$ cat src/rtl/page_pkg.sv
// Shared definitions for the page-select controller: default page count and
// index width, the page index map, and the controller FSM state type.
package page_pkg;

  localparam int DEF_NUM_PAGES = 4;
  localparam int DEF_PAGE_W    = 2;

  // Page index map as wired ahead of the VGA pixel mux.
  localparam logic [DEF_PAGE_W-1:0] PAGE_PS2_DEBUG = 2'd0;
  localparam logic [DEF_PAGE_W-1:0] PAGE_TEST      = 2'd1;
  localparam logic [DEF_PAGE_W-1:0] PAGE_DEBUG     = 2'd2;
  localparam logic [DEF_PAGE_W-1:0] PAGE_MAIN      = 2'd3;

  typedef enum logic {
    IDLE    = 1'b0,
    PENDING = 1'b1
  } page_state_e;

endpackage

$ cat src/rtl/btn_debounce.sv
// Button conditioning: 2-flop synchronizer, shared sample prescaler,
// 3-deep sample history per bit, debounced levels and one-cycle press pulses.
module btn_debounce #(
  parameter int BTN_W           = 16,
  parameter int DEBOUNCE_CYCLES = 250000,
  parameter int CNT_W           = 18
) (
  input  logic             vga_clk,
  input  logic             vga_rst,
  input  logic [BTN_W-1:0] btns,
  output logic [BTN_W-1:0] btns_clean,
  output logic [BTN_W-1:0] btn_rise
);

  localparam logic [CNT_W-1:0] CNT_MAX = CNT_W'(DEBOUNCE_CYCLES - 1);

  logic [BTN_W-1:0] sync1, sync2;
  logic [BTN_W-1:0] hist0, hist1, hist2;
  logic [BTN_W-1:0] clean_prev;
  logic [BTN_W-1:0] all_high, all_low;
  logic [CNT_W-1:0] cnt;
  logic             tick;
  logic             tick_d;

  assign tick     = (cnt == CNT_MAX);
  assign all_high = hist0 & hist1 & hist2;
  assign all_low  = ~(hist0 | hist1 | hist2);

  // Bring the asynchronous key levels into the vga_clk domain.
  always_ff @(posedge vga_clk) begin
    if (vga_rst) begin
      sync1 <= '0;
      sync2 <= '0;
    end else begin
      sync1 <= btns;
      sync2 <= sync1;
    end
  end

  // Free-running sample prescaler; tick marks the last count before wrap.
  always_ff @(posedge vga_clk) begin
    if (vga_rst) begin
      cnt    <= '0;
      tick_d <= 1'b0;
    end else begin
      cnt    <= tick ? '0 : cnt + 1'b1;
      tick_d <= tick;
    end
  end

  // Shift the synchronized level into the history on every tick.
  always_ff @(posedge vga_clk) begin
    if (vga_rst) begin
      hist0 <= '0;
      hist1 <= '0;
      hist2 <= '0;
    end else if (tick) begin
      hist0 <= sync2;
      hist1 <= hist0;
      hist2 <= hist1;
    end
  end

  // Clean level follows the history only when all three samples agree.
  always_ff @(posedge vga_clk) begin
    if (vga_rst) begin
      btns_clean <= '0;
    end else if (tick_d) begin
      btns_clean <= all_high | (btns_clean & ~all_low);
    end
  end

  // Registered rising-edge detect on the clean level.
  always_ff @(posedge vga_clk) begin
    if (vga_rst) begin
      clean_prev <= '0;
      btn_rise   <= '0;
    end else begin
      clean_prev <= btns_clean;
      btn_rise   <= btns_clean & ~clean_prev;
    end
  end

endmodule

$ cat src/rtl/page_switch_ctrl.sv
// Page-select controller: turns debounced next/prev presses into a page index
// that only changes at a frame boundary, so a page never tears mid-frame.
// Optional PS2 arrow navigation is enabled by defining PAGE_SWITCH_PS2_NAV_EN.
// The FSM state is visible on the pending output (1 = PENDING, 0 = IDLE).
module page_switch_ctrl
  import page_pkg::*;
#(
  parameter int NUM_PAGES       = DEF_NUM_PAGES,
  parameter int PAGE_W          = DEF_PAGE_W,
  parameter int BTN_W           = 16,
  parameter int DEBOUNCE_CYCLES = 250000,
  parameter int CNT_W           = 18,
  parameter int NEXT_BTN        = 0,
  parameter int PREV_BTN        = 1
) (
  input  logic              vga_clk,
  input  logic              vga_rst,
  input  logic [BTN_W-1:0]  btns,
  input  logic [4:0]        keys,
  input  logic [9:0]        x_pos,
  input  logic [9:0]        y_pos,
  output logic [PAGE_W-1:0] page_status,
  output logic              page_changed,
  output logic              pending,
  output logic [BTN_W-1:0]  btns_clean,
  output logic [BTN_W-1:0]  btn_rise
);

  localparam logic [PAGE_W-1:0] LAST_PAGE = PAGE_W'(NUM_PAGES - 1);

  // Explicit wrap so non-power-of-2 page counts behave.
  function automatic logic [PAGE_W-1:0] inc_page(input logic [PAGE_W-1:0] p);
    return (p == LAST_PAGE) ? '0 : p + 1'b1;
  endfunction

  function automatic logic [PAGE_W-1:0] dec_page(input logic [PAGE_W-1:0] p);
    return (p == '0) ? LAST_PAGE : p - 1'b1;
  endfunction

  page_state_e       state, state_nx;
  logic [PAGE_W-1:0] target, target_nx;
  logic [PAGE_W-1:0] page_nx;
  logic              changed_nx;
  logic              origin_q, fb;
  logic              ps2_nxt, ps2_prv;
  logic              raw_nxt, raw_prv;
  logic              req_nxt, req_prv;

  btn_debounce #(
    .BTN_W          (BTN_W),
    .DEBOUNCE_CYCLES(DEBOUNCE_CYCLES),
    .CNT_W          (CNT_W)
  ) u_debounce (
    .vga_clk   (vga_clk),
    .vga_rst   (vga_rst),
    .btns      (btns),
    .btns_clean(btns_clean),
    .btn_rise  (btn_rise)
  );

`ifdef PAGE_SWITCH_PS2_NAV_EN
  // Only right (bit 2) and left (bit 1) navigate; the rest are not needed here.
  logic [1:0] key_s1, key_s2, key_prev, key_rise;
  logic       unused_keys;
  assign unused_keys = ^{keys[4:3], keys[0]};

  // PS2 levels are already clean: synchronize and edge-detect only.
  always_ff @(posedge vga_clk) begin
    if (vga_rst) begin
      key_s1   <= '0;
      key_s2   <= '0;
      key_prev <= '0;
      key_rise <= '0;
    end else begin
      key_s1   <= keys[2:1];
      key_s2   <= key_s1;
      key_prev <= key_s2;
      key_rise <= key_s2 & ~key_prev;
    end
  end

  assign ps2_nxt = key_rise[1];
  assign ps2_prv = key_rise[0];
`else
  logic unused_keys;
  assign unused_keys = ^keys;
  assign ps2_nxt     = 1'b0;
  assign ps2_prv     = 1'b0;
`endif

  // Simultaneous next and prev cancel each other.
  assign raw_nxt = btn_rise[NEXT_BTN] | ps2_nxt;
  assign raw_prv = btn_rise[PREV_BTN] | ps2_prv;
  assign req_nxt = raw_nxt & ~raw_prv;
  assign req_prv = raw_prv & ~raw_nxt;

  // Frame boundary: first cycle at (0,0), registered so it trails entry by 1.
  always_ff @(posedge vga_clk) begin
    if (vga_rst) begin
      origin_q <= 1'b0;
      fb       <= 1'b0;
    end else begin
      origin_q <= (x_pos == 10'd0) && (y_pos == 10'd0);
      fb       <= (x_pos == 10'd0) && (y_pos == 10'd0) && !origin_q;
    end
  end

  // FSM state, target and committed page registers.
  always_ff @(posedge vga_clk) begin
    if (vga_rst) begin
      state        <= IDLE;
      target       <= '0;
      page_status  <= '0;
      page_changed <= 1'b0;
    end else begin
      state        <= state_nx;
      target       <= target_nx;
      page_status  <= page_nx;
      page_changed <= changed_nx;
    end
  end

  // Next state: collect requests into target, commit only on a frame boundary.
  // A request coinciding with fb in PENDING is dropped; in IDLE it waits.
  always_comb begin
    state_nx   = state;
    target_nx  = target;
    page_nx    = page_status;
    changed_nx = 1'b0;
    case (state)
      IDLE: begin
        if (req_nxt) begin
          target_nx = inc_page(page_status);
          state_nx  = PENDING;
        end else if (req_prv) begin
          target_nx = dec_page(page_status);
          state_nx  = PENDING;
        end
      end
      PENDING: begin
        if (fb) begin
          page_nx    = target;
          changed_nx = (target != page_status);
          state_nx   = IDLE;
        end else if (req_nxt) begin
          target_nx = inc_page(target);
        end else if (req_prv) begin
          target_nx = dec_page(target);
        end
      end
      default: state_nx = IDLE;
    endcase
  end

  assign pending = (state == PENDING);

endmodule

$ cat config.mk
export PLATFORM = asap7
export DESIGN_NAME = page_switch_ctrl
export DESIGN_NICKNAME = d
export VERILOG_FILES = /design/src/rtl/page_pkg.sv /design/src/rtl/btn_debounce.sv /design/src/rtl/page_switch_ctrl.sv
export SDC_FILE = /design/constraint.sdc
export NUM_CORES = 1
export LEC_CHECK = 0
export BUFFER_PORTS_ARGS = -buffer_cell BUFx3_ASAP7_75t_R
export CELL_PAD_IN_SITES_DETAIL_PLACEMENT = 1
export CELL_PAD_IN_SITES_GLOBAL_PLACEMENT = 2
export CORE_MARGIN = 2.5
export CORE_UTILIZATION = 30
export CORNER = BC
export CTS_BUF_LIST = BUFx8_ASAP7_75t_R
export DETAILED_ROUTE_END_ITERATION = 10
export GPL_TIMING_DRIVEN = 0
export PLACE_DENSITY = 0.74
export SYNTH_ARGS = -nofsm -noshare
export SYNTH_HDL_FRONTEND = slang
export SYNTH_SLANG_ARGS = --single-unit
$ cat constraint.sdc
# times in ps, capacitances in fF
create_clock -name vga_clk -period 555 [get_ports vga_clk]
set_input_delay 27.75 -clock vga_clk [delete_from_list [all_inputs] [get_ports vga_clk]]
set_output_delay 27.75 -clock vga_clk [all_outputs]
set_load 2 [all_outputs]
==> flow_metrics.py <==
metrics = {
    "timing": {
        "min_period_ps": 221,
        "hold_violations": 0,
        "clock_skew_ps": 6.98,
        "relSlewSlack": 0.821,
        "grt_setup_unrepaired": "false",
        "setup_violations": 0,
        "holdWs_ps": 3.27,
        "fin_crit_sh": 0.399,
        "fmax_mhz": 4510,
        "worst_slew_pin_slew_ps": 57.2,
        "finalSetupTns_ps": 0,
        "drv_slew": 0,
    },
    "drt": {
        "vias": 4694,
        "drt_iter0_markers": 76,
        "drc": 0,
        "ant_nets": 0,
        "routed_wl_um": 1540,
        "wire_per_inst_um": 1.99,
        "dr.pass1.iters": 4,
        "vias_per_cell": 6.09,
    },
    "min_path": {
        "hold_class": "in2reg",
        "holdPathStages": 3,
        "hold-path-endpoint": "u_debounce.sync1[2]",
        "hp-start": "btns[2]",
    },
    "final_layout": {
        "syn_to_final_growth_pct": 20.2,
        "num_antenna_cells": 0,
        "drive_gt1_frac": 0.369,
        "nets": 683,
    },
    "cts": {
        "cts.sink_count": 155,
        "cts_tree": "built",
        "cts-root-buf": "BUFx8",
        "htreeDepth": 4,
        "cts_buffer_depth": 2,
        "insertion_delay_ps": 51,
        "numCtsBuffers": 17,
        "postCtsSetupBuffers": 0,
        "clk_pin_slew_ps": 13,
    },
    "logic_synthesis": {
        "syn-instance-count": 520,
        "yosys.area.top_type": "DFFHQNx1",
        "yosysSeqAreaShare": 0.562,
        "synthDominantCellAreaShare": 0.562,
        "syn_nets": 563,
        "synth_area_leaders": "DFFHQNx1, OAI22x1, NOR2x1",
        "yosys_warnings": 1,
        "synth_cell_types": 28,
        "avgSynthCellArea_sq_um": 0.155,
        "synth_area_sq_um": 80.4,
        "synth_seq_cells": 155,
    },
    "setup_path": {
        "max_stage_delay_ps": 49,
        "arrival_ps": 257,
        "crit_top_cell": "OR4x1",
        "rr_worst_depth": 6,
        "start_kind": "flip-flop",
        "cpMaxStageDelayCell": "DFFHQNx1",
        "path_class": "reg2reg",
        "crit_buf_inv": 2,
        "r2r-end": "u_debounce.hist2[14]",
        "required_ps": 591,
        "worstReg2RegStart": "u_debounce.cnt[14]",
        "cp_top_family": "simple AND/OR/NAND/NOR gates",
        "worstSetupPathDepth": 6,
        "cp-end-kind": "flip-flop",
        "regToRegSetupSlack_ps": 334,
        "crit_path_cell_trace": "OR4x1 > OR4x1 > OR4x1 > BUFx6f > BUFx6f > OAI22x1",
        "crit_fanout": 10,
    },
    "floorplan": {
        "chipWidth_um": 21.4,
        "die_h_um": 21.4,
        "core-area_sq_um": 260,
        "start_util": 0.309,
        "die_area_sq_um": 457,
        "ioPinCount": 79,
        "core.rowCount": 59,
    },
    "placement": {
        "post-dp-hpwl_um": 1160,
        "port_buffers": 72,
        "place_congestion": 0.522,
    },
    "pwr": {
        "switching_power_w": 0.000175,
        "ir_worst_vdd_mv": 2.11,
        "pwr-share-comb": 0.038,
        "switching_share": 0.222,
        "powerDensity_nw_per_um2": 8170,
        "p_int_w": 0.000613,
        "p_leak_nw": 58.6,
        "clkPwrFrac": 0.419,
        "seqPwrFrac": 0.543,
    },
    "grt": {
        "grt_max_degree": 17,
        "grt_use_total": 0.0419,
        "grt_remaining_overflow": 0,
        "first_global_vias": 4930,
        "grt_pass1_wl_um": 2450,
    },
    "run_status": {
        "status": "complete, no violations",
    },
    "flow_run": {
        "max-cap-violations": 0,
    },
}
area by class of cell:
type                       instances  area [sq um]
sequential                       155          45.2
clock inverter                    12         0.875
timing repair buffer             101          8.41
multi-input combinational        289          30.8
fill                            1406           163
buffer                            28          2.25
tap                              118          3.44
clock buffer                      20          3.50
inverter                          48          2.10
timing repair:
action / 4_1_cts / 5_1_grt
hold buffers: 20 / 9
endpoints found under the hold margin: 19 / 9
gates resized for setup: 0 / 0
synth_stat cells:
cell type and instances:
DFFHQNx1 155, NOR2x1 51, INVx1 48, OAI22x1 48, AND2x2 41, AND3x1 30
OR3x1 26, BUFx2 24, OA21x2 19, AO21x1 18, OR4x1 10, NAND2x1 7
XOR2x2 7, OAI21x1 5, NOR3x1 4, OA211x2 4, AO31x2 3, OR5x1 3
XNOR2x2 3, AND4x1 2, AND5x1 2, BUFx6f 2, OA31x2 2, OR2x2 2
AOI211x1 1, BUFx3 1, BUFx4f 1, NAND3x1 1
power by group through the flow:
| stage | logic, W | registers, W | clock network, W |
|---|---|---|---|
| global route | 0.0000319 | 0.000428 | 0.000349 |
| global placement | 0.0000261 | 0.000441 | 0 |
| finish | 0.0000303 | 0.000428 | 0.000330 |
| detailed placement | 0.0000264 | 0.000441 | 0 |
| CTS | 0.0000294 | 0.000428 | 0.000337 |
| floorplan | 0.0000162 | 0.000441 | 0 |
registers in the layout (all words and copies together), names as in the netlist, 2 cells and up:
| signal | count |
|---|---|
| page_status | 2 |
| target | 2 |
| u_debounce.btn_rise | 16 |
| u_debounce.btns_clean | 16 |
| u_debounce.clean_prev | 16 |
| u_debounce.cnt | 18 |
| u_debounce.hist0 | 16 |
| u_debounce.hist1 | 16 |
| u_debounce.hist2 | 16 |
| u_debounce.sync1 | 16 |
| u_debounce.sync2 | 16 |
metrics by stage:
stage,setup WS [ps],util,total power [W],instances,instance area (sq um)
floorplan,352,-,0.000457,520,80.4
global placement,339,0.347,0.000467,710,90.1
detailed placement,338,0.347,0.000468,710,90.1
CTS,333,0.369,0.000795,762,95.9
global route,327,0.372,0.000809,771,96.6
finish,334,0.372,0.000789,771,96.6
metal layers:
metal  track usage  vias up  wire length [um]
M4          0.0271       62               162
M3          0.0821      155               719
M7               0        -                 0
M5          0.0144        0                62
M6               0        0                 0
M1               -     1993                 -
M2          0.0818     2484               594
worst min-delay path, cell delays in order:
cell,delay [ps]
BUFx2,10
BUFx3,11
AND2x2,12
worst max path at each step:
stage / from / endpoint / slack, ps
finish: u_debounce.cnt[14] / u_debounce.hist2[14] / 334
global route: u_debounce.cnt[14] / u_debounce.hist2[9] / 327
CTS: u_debounce.cnt[14] / u_debounce.hist2[9] / 333
detailed placement: u_debounce.cnt[14] / u_debounce.hist2[11] / 338
global placement: u_debounce.cnt[14] / u_debounce.hist2[11] / 339
floorplan: u_debounce.cnt[0] / u_debounce.cnt[11] / 352
cells in the final DEF (no fill, tap or decap):
master	instances
AND3x1	30
INVx1	49
NAND2x1	7
OAI22x1	48
OA211x2	4
INVx4	3
OR4x1	10
OA21x2	19
OAI21x1	5
INVx5	1
BUFx2	53
AO31x2	3
BUFx4f	1
AND2x2	41
XOR2x2	7
NAND3x1	1
BUFx3	73
OR2x2	2
OA31x2	2
NOR3x1	4
INVx2	3
AOI211x1	1
DFFHQNx1	155
BUFx6f	2
NOR2x1	51
OR5x1	3
AND4x1	2
AO21x1	18
AND5x1	2
BUFx8	20
OR3x1	26
XNOR2x2	3
INVx3	4
logic make-up after synthesis:
family,share of synthesized area
DFF,0.562
and+or+nand+nor,0.203
buffers and inverters,0.0541
AOI/OAI and AO/OA,0.160
xor gates and xnor gates,0.0200
(Power assumes the default switching activity.)
